<file path="config.mk">
export PLATFORM = ihp-sg13g2
export DESIGN_NAME = pa_fadd_round_single
export DESIGN_NICKNAME = d
export VERILOG_FILES = /design/src/rtl/pa_fadd_round_single_pkg.sv /design/src/rtl/pa_fadd_round_inc_single.sv /design/src/rtl/pa_fadd_round_single.sv
export SDC_FILE = /design/constraint.sdc
export NUM_CORES = 1
export LEC_CHECK = 0
export BUFFER_PORTS_ARGS = -buffer_cell sg13g2_buf_2
export CORE_MARGIN = 17
export CORE_UTILIZATION = 51
export DETAILED_ROUTE_END_ITERATION = 12
export PLACE_DENSITY = 0.8
export SLEW_MARGIN = 15
export SYNTH_ARGS = -nofsm -noshare
export SYNTH_HDL_FRONTEND = slang
export SYNTH_SLANG_ARGS = --single-unit
</file>
<file path="constraint.sdc">
create_clock -name cpuclk -period 1.72 [get_ports cpuclk]
set_input_delay 0.086 -clock cpuclk [delete_from_list [all_inputs] [get_ports cpuclk]]
set_output_delay 0.086 -clock cpuclk [all_outputs]
set_load 0.01 [all_outputs]
</file>
<file path="src/rtl/pa_fadd_round_single_pkg.sv">
// Shared binary32 constants, rounding-mode encodings and fflags layout for the FADD round stage.
package pa_fadd_round_single_pkg;

    localparam int unsigned MANT_W   = 24;
    localparam int unsigned EXP_IN_W = 10;
    localparam int unsigned EXP_ADJ_W = 11;
    localparam int unsigned FP32_W   = 32;
    localparam int unsigned FLAGS_W  = 5;

    localparam int unsigned EXP_MAX = 255;

    localparam logic [31:0] FP32_QNAN = 32'h7FC0_0000;
    localparam logic [31:0] FP32_MAXF = 32'h7F7F_FFFF;
    localparam logic [31:0] FP32_INF  = 32'h7F80_0000;

    localparam logic [2:0] RM_RNE = 3'd0;
    localparam logic [2:0] RM_RTZ = 3'd1;
    localparam logic [2:0] RM_RDN = 3'd2;
    localparam logic [2:0] RM_RUP = 3'd3;
    localparam logic [2:0] RM_RMM = 3'd4;

    localparam int unsigned FLAG_NX = 0;
    localparam int unsigned FLAG_UF = 1;
    localparam int unsigned FLAG_OF = 2;
    localparam int unsigned FLAG_DZ = 3;
    localparam int unsigned FLAG_NV = 4;

    typedef struct packed {
        logic [FLAGS_W-1:0] fflags;
        logic [FP32_W-1:0]  data;
    } rnd_res_t;

endpackage

</file>
<file path="src/rtl/pa_fadd_round_inc_single.sv">
// Rounding increment decision shared by the single- and double-precision round stages.
module pa_fadd_round_inc_single
    import pa_fadd_round_single_pkg::*;
(
    input  logic [2:0] rm,
    input  logic       sign,
    input  logic       lsb,
    input  logic       g,
    input  logic       r,
    input  logic       s,
    output logic       inc_c
);

    logic nx;

    // Select the increment for the active mode; reserved modes truncate.
    always_comb begin
        nx    = g | r | s;
        inc_c = 1'b0;
        case (rm)
            RM_RNE:  inc_c = g & (r | s | lsb);
            RM_RTZ:  inc_c = 1'b0;
            RM_RDN:  inc_c = sign & nx;
            RM_RUP:  inc_c = ~sign & nx;
            RM_RMM:  inc_c = g;
            default: inc_c = 1'b0;
        endcase
    end

endmodule

</file>
<file path="src/rtl/pa_fadd_round_single.sv">
// Binary32 round/pack stage with a single registered output slot and valid/stall/flush control.
module pa_fadd_round_single
    import pa_fadd_round_single_pkg::*;
(
    input  logic                cpuclk,
    input  logic                cpurst_b,
    input  logic                rnd_in_vld,
    output logic                rnd_in_rdy,
    input  logic                rnd_in_sign,
    input  logic [EXP_IN_W-1:0] rnd_in_exp,
    input  logic [MANT_W-1:0]   rnd_in_mant,
    input  logic                rnd_in_g,
    input  logic                rnd_in_r,
    input  logic                rnd_in_s,
    input  logic [2:0]          rnd_in_rm,
    input  logic                rnd_in_spec,
    input  logic [FP32_W-1:0]   rnd_in_spec_data,
    input  logic                rnd_in_spec_nv,
    input  logic                rnd_out_stall,
    input  logic                rnd_flush,
    output logic                rnd_out_vld,
    output logic [FP32_W-1:0]   rnd_out_data,
    output logic [FLAGS_W-1:0]  rnd_out_fflags
);

    logic                 inc_c;
    logic                 nx;
    logic                 is_zero;
    logic [MANT_W:0]      mant_rnd;
    logic [MANT_W-1:0]    mant_fin;
    logic [EXP_ADJ_W-1:0] exp_adj;
    logic                 ovf;
    logic [7:0]           exp_fld;
    logic [30:0]          ovf_mag;
    logic                 accept;
    rnd_res_t             res_c;

    pa_fadd_round_inc_single u_inc (
        .rm    (rnd_in_rm),
        .sign  (rnd_in_sign),
        .lsb   (rnd_in_mant[0]),
        .g     (rnd_in_g),
        .r     (rnd_in_r),
        .s     (rnd_in_s),
        .inc_c (inc_c)
    );

    assign rnd_in_rdy = ~rnd_out_vld | ~rnd_out_stall;
    assign accept     = rnd_in_vld & rnd_in_rdy;

    // Apply the increment, fold mantissa carry into the exponent, then pack with overflow/subnormal handling.
    always_comb begin
        res_c    = '0;
        nx       = rnd_in_g | rnd_in_r | rnd_in_s;
        is_zero  = (rnd_in_mant == '0) & ~nx;
        mant_rnd = {1'b0, rnd_in_mant} + (MANT_W+1)'(inc_c);
        mant_fin = mant_rnd[MANT_W-1:0];
        exp_adj  = EXP_ADJ_W'(rnd_in_exp);
        if (mant_rnd[MANT_W]) begin
            mant_fin = 24'h80_0000;
            exp_adj  = EXP_ADJ_W'(rnd_in_exp) + EXP_ADJ_W'(1);
        end
        ovf     = ~is_zero & (exp_adj >= EXP_ADJ_W'(EXP_MAX));
        exp_fld = mant_fin[MANT_W-1] ? exp_adj[7:0] : 8'd0;

        // Overflow saturates to Inf when rounding away from zero, otherwise to the largest finite value.
        ovf_mag = FP32_MAXF[30:0];
        case (rnd_in_rm)
            RM_RNE, RM_RMM: ovf_mag = FP32_INF[30:0];
            RM_RDN:         ovf_mag = rnd_in_sign ? FP32_INF[30:0] : FP32_MAXF[30:0];
            RM_RUP:         ovf_mag = rnd_in_sign ? FP32_MAXF[30:0] : FP32_INF[30:0];
            default:        ovf_mag = FP32_MAXF[30:0];
        endcase

        if (rnd_in_spec) begin
            res_c.data           = rnd_in_spec_data;
            res_c.fflags[FLAG_NV] = rnd_in_spec_nv;
        end else if (is_zero) begin
            res_c.data = {rnd_in_sign, 31'd0};
        end else if (ovf) begin
            res_c.data            = {rnd_in_sign, ovf_mag};
            res_c.fflags[FLAG_OF] = 1'b1;
            res_c.fflags[FLAG_NX] = 1'b1;
        end else begin
            res_c.data            = {rnd_in_sign, exp_fld, mant_fin[MANT_W-2:0]};
            res_c.fflags[FLAG_UF] = (exp_fld == 8'd0) & nx;
            res_c.fflags[FLAG_NX] = nx;
        end
    end

    // Output slot: flush kills, accept loads, stall holds, otherwise the slot drains.
    always_ff @(posedge cpuclk or negedge cpurst_b) begin
        if (!cpurst_b) begin
            rnd_out_vld    <= 1'b0;
            rnd_out_data   <= '0;
            rnd_out_fflags <= '0;
        end else if (rnd_flush) begin
            rnd_out_vld <= 1'b0;
        end else if (accept) begin
            rnd_out_vld    <= 1'b1;
            rnd_out_data   <= res_c.data;
            rnd_out_fflags <= res_c.fflags;
        end else if (!(rnd_out_stall && rnd_out_vld)) begin
            rnd_out_vld <= 1'b0;
        end
    end

endmodule

</file>
==> impl_metrics.ini, run 1 <==
[sta]
fin_tns_setup_ns = 0
slew_headroom_pct = 90.4
hold_viol = 0
timing.hold.ws_ns = 0.0284
layout_min_cycle_time_ns = 1.48
min_period_over_period_pct = 86.2
rsz0062_at_grt = false
drv_fanout = 0
worstMarginPinSlew_ns = 0.239
clock_skew_ns = 0.00422
slew_viol_final = 0
finalSetupViolCount = 0
maxClockFrequency_mhz = 674

[final_layout]
seq_area_um2 = 1810
final_nets = 579
fin_util_pct = 67.9
multi_input_comb_area_um2 = 2880
fillerInstances = 497
antenna_cells = 0
drive_gt1_share_pct = 27.6
syn_to_final_growth_pct = 27.4

[flow_run]
max_cap_viol_count = 0

[hold_path]
min_path_type = input port to register
hold_path_depth = 3

[logic_synthesis]
synth_cell_type_count = 31
avgSynthCellArea_um2 = 13.9
synthCells = 354
ys_warn_count = 1
synth_ff_type = dfrbpq_1
synth_area_um2 = 4930
synth-seq-area-share_pct = 36.8
syn_nets = 434
ys_ff_latch = 37

[route]
wl_um = 13000
ant_nets = 0
num_vias = 3100
routed_via_density = 6.20
firstDrtPassIters = 4
drtIter0Drc = 186
drc = 0
wl_per_cell_um = 26.0

[outcome]
status = finished clean

[power]
total_power_mw = 2.23
p_int_mw = 1.74
swShare_pct = 21.9
clkPwrFrac_pct = 17.8
p_sw_mw = 0.489
combPwrFrac_pct = 20.9
peakVddDrop_mv = 6.70
cellPowerDensity_nw_per_um2 = 356
leakage_nw = 217
power_frac_seq_pct = 61.3

[global_route]
grt_pass1_wl_um = 20400
grt_pass1_vias = 3164
antenna_found_initial = 0
grt_max_degree = 9
grt_overflow_total = 0
grt.total_usage_pct = 10.3

[clock_network]
clk_pin_slew_worst_paths_ns = 0.04
clk_latency_ns = 0.23
clockRootBuffer = buf_4
cts.sinks = 37
clock_path_buffers = 2
cts_made_buffers = 9
cts_resized = 0
cts_tree = done
ctsHtreeMaxLevel = 3

[floorplan]
start_util_pct = 53.3
std_cell_rows = 25
io_pins = 119
nWellTaps = 0
dieArea_um2 = 17500
placeableCoreArea_um2 = 9250
die_height_um = 132
dieWidth_um = 132

[placement]
dp_hpwl_um = 10900
place_congestion = 0.547
place.port_buffers = 117

[setup_path]
critical_path_arrival_ns = 1.59
crit_path_end_kind = register
timing_worst_setup_path_type = input port to register
rr_worst_depth = 7
worst-path-max-fanout = 8
critPathRequiredTime_ns = 1.83
startpoint_type = input port
-- worst max-delay path: stages --
cell and delay [ns]:
buf_2 0.08, and4_1 0.21, and3_2 0.19, nand4_1 0.19, o21ai_1 0.18, and2_1 0.15
a21oi_2 0.12, buf_1 0.17, a21oi_1 0.11, a21o_1 0.09
-- metrics by stage --
stage                     setup slack (ns)  area, µm²  instances
final                                0.237       6280        500
after global routing                 0.130       6280        500
after CTS                            0.284       6280        500
after detailed placement            0.0487       6120        487
after global placement               0.115       6120        487
after floorplan                      0.282       4930        354
-- routing by layer --
| metal | up-vias | track usage (%) | routed length [µm] |
|---|---|---|---|
| Metal5 | - | 0 | 9 |
| Metal1 | 1588 | - | - |
| Metal4 | 2 | 0.161 | 434 |
| Metal2 | 1416 | 25.9 | 6640 |
| Metal3 | 94 | 16.5 | 5920 |
-- what timing repair did --
| item | 4_1_cts | 5_1_grt |
|---|---|---|
| setup endpoints to repair | 0 | 0 |
| hold buffers | 1 | 0 |
| endpoints found under the hold margin | 1 | 0 |
| setup buffers | 0 | 0 |
-- path summary, 6_finish.rpt --
| check | endpoint | from | slack (ns) |
|---|---|---|---|
| max | rnd_out_data[1] | rnd_in_mant[14] | 0.24 |
| min | rnd_out_fflags[4] | rnd_in_spec_nv | 0.03 |
| max in group asynchronous | rnd_out_data[24] | cpurst_b | 1.17 |
| min reg2reg | rnd_out_data[30] | rnd_out_data[30] | 0.29 |
| min in group asynchronous | rnd_out_data[9] | cpurst_b | 0.08 |
| max reg2reg | rnd_out_data[15] | rnd_out_vld | 0.56 |
-- cell families (layout without fill, tap and decap cells) --
kind of cell	Yosys count	in the layout	synth area share [%]
AO/OA/AOI/OAI	122	122	25.4
XOR/XNOR	24	24	7.07
buffers and inverters	30	176	4.56
flip-flops	37	37	36.8
multiplexers	3	3	1.10
other	1	1	0.147
AND/OR/NAND/NOR	137	137	25.0
-- cell type report --
type	instances	area share (%)
Multi-Input combinational cell	286	45.9
Sequential cell	37	28.9
Tie cell	1	0.116
Inverter	9	0.780
Timing Repair Buffer	155	22.0
Clock inverter	3	0.260
Clock buffer	9	2.08
-- registers in the layout, summed over array words and instances (netlist names) --
name,cells
rnd_out_data,32
rnd_out_fflags,4
rnd_out_vld,1
-- cell usage after synthesis (4+ instances only) --
master    number  share of area (%)
o21ai_1       47                8.6
and4_1         5                1.5
dfrbpq_1      37                 37
nand2b_1       4               0.74
buf_1         17                2.5
a21oi_1       38                7.0
nor4_1         6                1.3
nor2_1        12                1.8
nor3_1        12                2.2
a21o_1        30                7.7
nand4_1       15                3.3
inv_1          9               0.99
and2_1        12                2.2
nand2_1       45                6.6
nand3_1       16                2.9
xnor2_1       22                6.5
a221oi_1       4                1.2
-- power groups by stage --
stage | combinational [mW] | sequential (mW) | clock, mW
2_1_floorplan | 0.183 | 1.40 | 0
3_3_place_gp | 0.455 | 1.38 | 0
3_5_place_dp | 0.466 | 1.38 | 0
4_1_cts | 0.469 | 1.37 | 0.409
5_1_grt | 0.514 | 1.38 | 0.453
6_report | 0.467 | 1.37 | 0.398
-- layout by cell type (no fill, tap or decap) --
master / instances
tielo: 1
xor2_1: 2
o21ai_1: 47
nor2_2: 1
nand2b_1: 4
dfrbpq_1: 37
or3_1: 2
and2_1: 12
nand4_1: 15
or4_1: 1
nor2_1: 12
nand2_1: 45
inv_1: 12
a221oi_1: 4
nor4_1: 6
buf_4: 10
or2_1: 2
and4_1: 5
a21oi_2: 2
dlygate4sd3_1: 1
xnor2_1: 22
and3_2: 1
a21oi_1: 38
nand3_1: 16
buf_1: 30
a22oi_1: 1
nor3_1: 12
nand2_2: 1
buf_2: 122
a21o_1: 30
mux2_1: 3
buf_8: 1
and3_1: 2
No activity file was read; power rests on OpenSTA's default activity.
==> inputs of run 2 (changes only) <==
- GPL_TIMING_DRIVEN: unset -> 0
==> run 2 against run 1 <==
  * Worst setup slack worse by 0.085 ns
  * Non-clock buffer count is 14 higher
  * Maximum frequency is 5.4% lower
  * Hold slack worse by 0.0014 ns
  * Highest routed layer is now Metal4
==> impl_metrics.ini, run 2 (synthesis results as in run 1) <==
[power]
cellPowerDensity_nw_per_um2 = 354
combPwrFrac_pct = 21.2
p_int_mw = 1.75
leakage_nw = 211
peakVddDrop_mv = 9.09
total_power_mw = 2.26
p_sw_mw = 0.506
swShare_pct = 22.4
power_frac_seq_pct = 60.6
clkPwrFrac_pct = 18.1

[setup_path]
worst-path-max-fanout = 8
critical_path_arrival_ns = 1.69
r2r_end = rnd_out_data[17]
timing_worst_setup_path_type = input port to register
cpMostUsedCell = buf_1
rr_startpoint = rnd_out_vld
slowest_delay_ns = 0.23
cp_cell_sequence = buf_2 > and4_1 > nand4_1 > a21o_2 > o21ai_1 > nand2_2 > buf_1 > buf_4 > buf_1 > nand2_1 > a21oi_1 > a21o_1
worst_path_max_delay_cell = a21o_2
crit_path_end_kind = register
critPathRequiredTime_ns = 1.85
crit_family = compound AO/OA/AOI/OAI gates
r2r_slack_ns = 0.40
rr_worst_depth = 7
startpoint_type = input port
cp.buffers_inverters = 4

[sta]
hold_viol = 0
slew_viol_final = 0
worstMarginPinSlew_ns = 0.253
clock_skew_ns = 0.00692
maxClockFrequency_mhz = 638
finalSetupViolCount = 0
timing.hold.ws_ns = 0.0270
drv_fanout = 0
layout_min_cycle_time_ns = 1.57
rsz0062_at_grt = false
slew_headroom_pct = 89.9
min_period_over_period_pct = 91.2

[final_layout]
drive_gt1_share_pct = 26.5
regMostFlops = rnd_out_data
largest_register_ffs = 32
syn_to_final_growth_pct = 29.4
antenna_cells = 0
fillerInstances = 493
final_common_cell = buf_2
fin_cells = 514
final_nets = 593
final_cell_mix = buf_2, buf_1, o21ai_1, nand2_1, a21oi_1
reg.largest.list = rnd_out_data (32), rnd_out_fflags (4), rnd_out_vld (1)

[placement]
dp_hpwl_um = 11300
place.port_buffers = 116
post-place-cells = 499
place_congestion = 0.548

[clock_network]
clockRootBuffer = buf_4
clk_latency_ns = 0.23
clock_path_buffers = 2
ctsHtreeMaxLevel = 3
cts.sinks = 37
clk_pin_slew_worst_paths_ns = 0.05
cts_tree = done
cts_made_buffers = 9

[global_route]
use_metal2_pct = 26.4
grt_busiest_layer = Metal2
antenna_found_initial = 0
grt_pass1_wl_um = 20800
grt.total_usage_pct = 10.6
grt_use_metal3_pct = 16.9
grt_max_degree = 9
grt_pass1_vias = 3220
grt_use_metal4_pct = 0.402
grt_overflow_total = 0

[route]
num_vias = 3139
drc = 0
routed_via_density = 6.11
wl_per_cell_um = 26.5
drtIter0Drc = 243
ant_nets = 0
wl_um = 13600
firstDrtPassIters = 4

[floorplan]
io_pins = 119
nWellTaps = 0
dieWidth_um = 132
dieArea_um2 = 17500
die_height_um = 132
placeableCoreArea_um2 = 9250
std_cell_rows = 25
start_util_pct = 53.3

[hold_path]
min_path_type = input port to asynchronous set/reset pin

[flow_run]
max_cap_viol_count = 0

[outcome]
status = finished clean
[run 2: per-layer routing]
layer   vias up  wire length, µm  part of all wire, %
Metal5        -                0                    0
Metal4        0              638                  4.7
Metal3      107             6200                   46
Metal2     1420             6760                   50
Metal1     1612                -                    -
[run 2: stage by stage]
step | util (%) | TNS (ns) | cell area, µm² | setup slack [ns]
global route | 68.9 | 0 | 6380 | 0.0161
floorplan | - | 0 | 4930 | 0.282
detailed placement | 66.9 | -4.38 | 6190 | -0.248
finish | 68.9 | 0 | 6380 | 0.152
CTS | 68.8 | 0 | 6360 | 0.0990
global placement | 64.6 | -0.829 | 5980 | -0.0527
[run 2: worst reg2reg max path, stage delays in order, from the launching register on]
cell      delay [ns]
dfrbpq_1        0.19
nand2_1         0.12
nand2_1         0.10
buf_1           0.11
buf_1           0.17
buf_1           0.17
buf_1           0.20
a21o_1          0.15
[run 2: area by class of cell]
type	instances	area (µm²)	area share, %
multi-input combinational	286	2890	45.4
sequential	37	1810	28.4
timing repair buffer	148	1290	20.3
buffer	21	176	2.76
clock buffer	9	131	2.05
inverter	9	49.0	0.768
clock inverter	3	16.3	0.256
tie	1	7.26	0.114
[run 2: power by group through the flow]
stage / sequential [mW] / clock [mW] / combinational, mW
6_report: 1.37 / 0.409 / 0.479
5_1_grt: 1.38 / 0.457 / 0.524
4_1_cts: 1.37 / 0.423 / 0.481
3_5_place_dp: 1.38 / 0 / 0.477
3_3_place_gp: 1.38 / 0 / 0.449
2_1_floorplan: 1.40 / 0 / 0.183
[run 2: what timing repair did]
item | CTS | global route
endpoints found under the hold margin | 1 | 0
hold buffers | 1 | 0
setup endpoints to repair | 1 | 20
setup buffers | 0 | 2
pin swaps | 0 | 2
resized for setup | 1 | 1
[run 2: worst max-delay path by stage]
| stage | slack (ns) | endpoint | startpoint | cells after the start |
|---|---|---|---|---|
| 4_1_cts | 0.1 | rnd_out_data[13] | rnd_in_mant[14] | 12 |
| 3_3_place_gp | -0.05 | rnd_out_data[0] | rnd_in_g | 10 |
| 5_1_grt | 0.02 | rnd_out_data[23] | rnd_in_mant[3] | 11 |
| 2_1_floorplan | 0.28 | rnd_out_fflags[1] | rnd_in_mant[16] | 8 |
| 3_5_place_dp | -0.25 | rnd_out_data[13] | rnd_in_g | 12 |
| 6_report | 0.15 | rnd_out_data[13] | rnd_in_mant[3] | 12 |
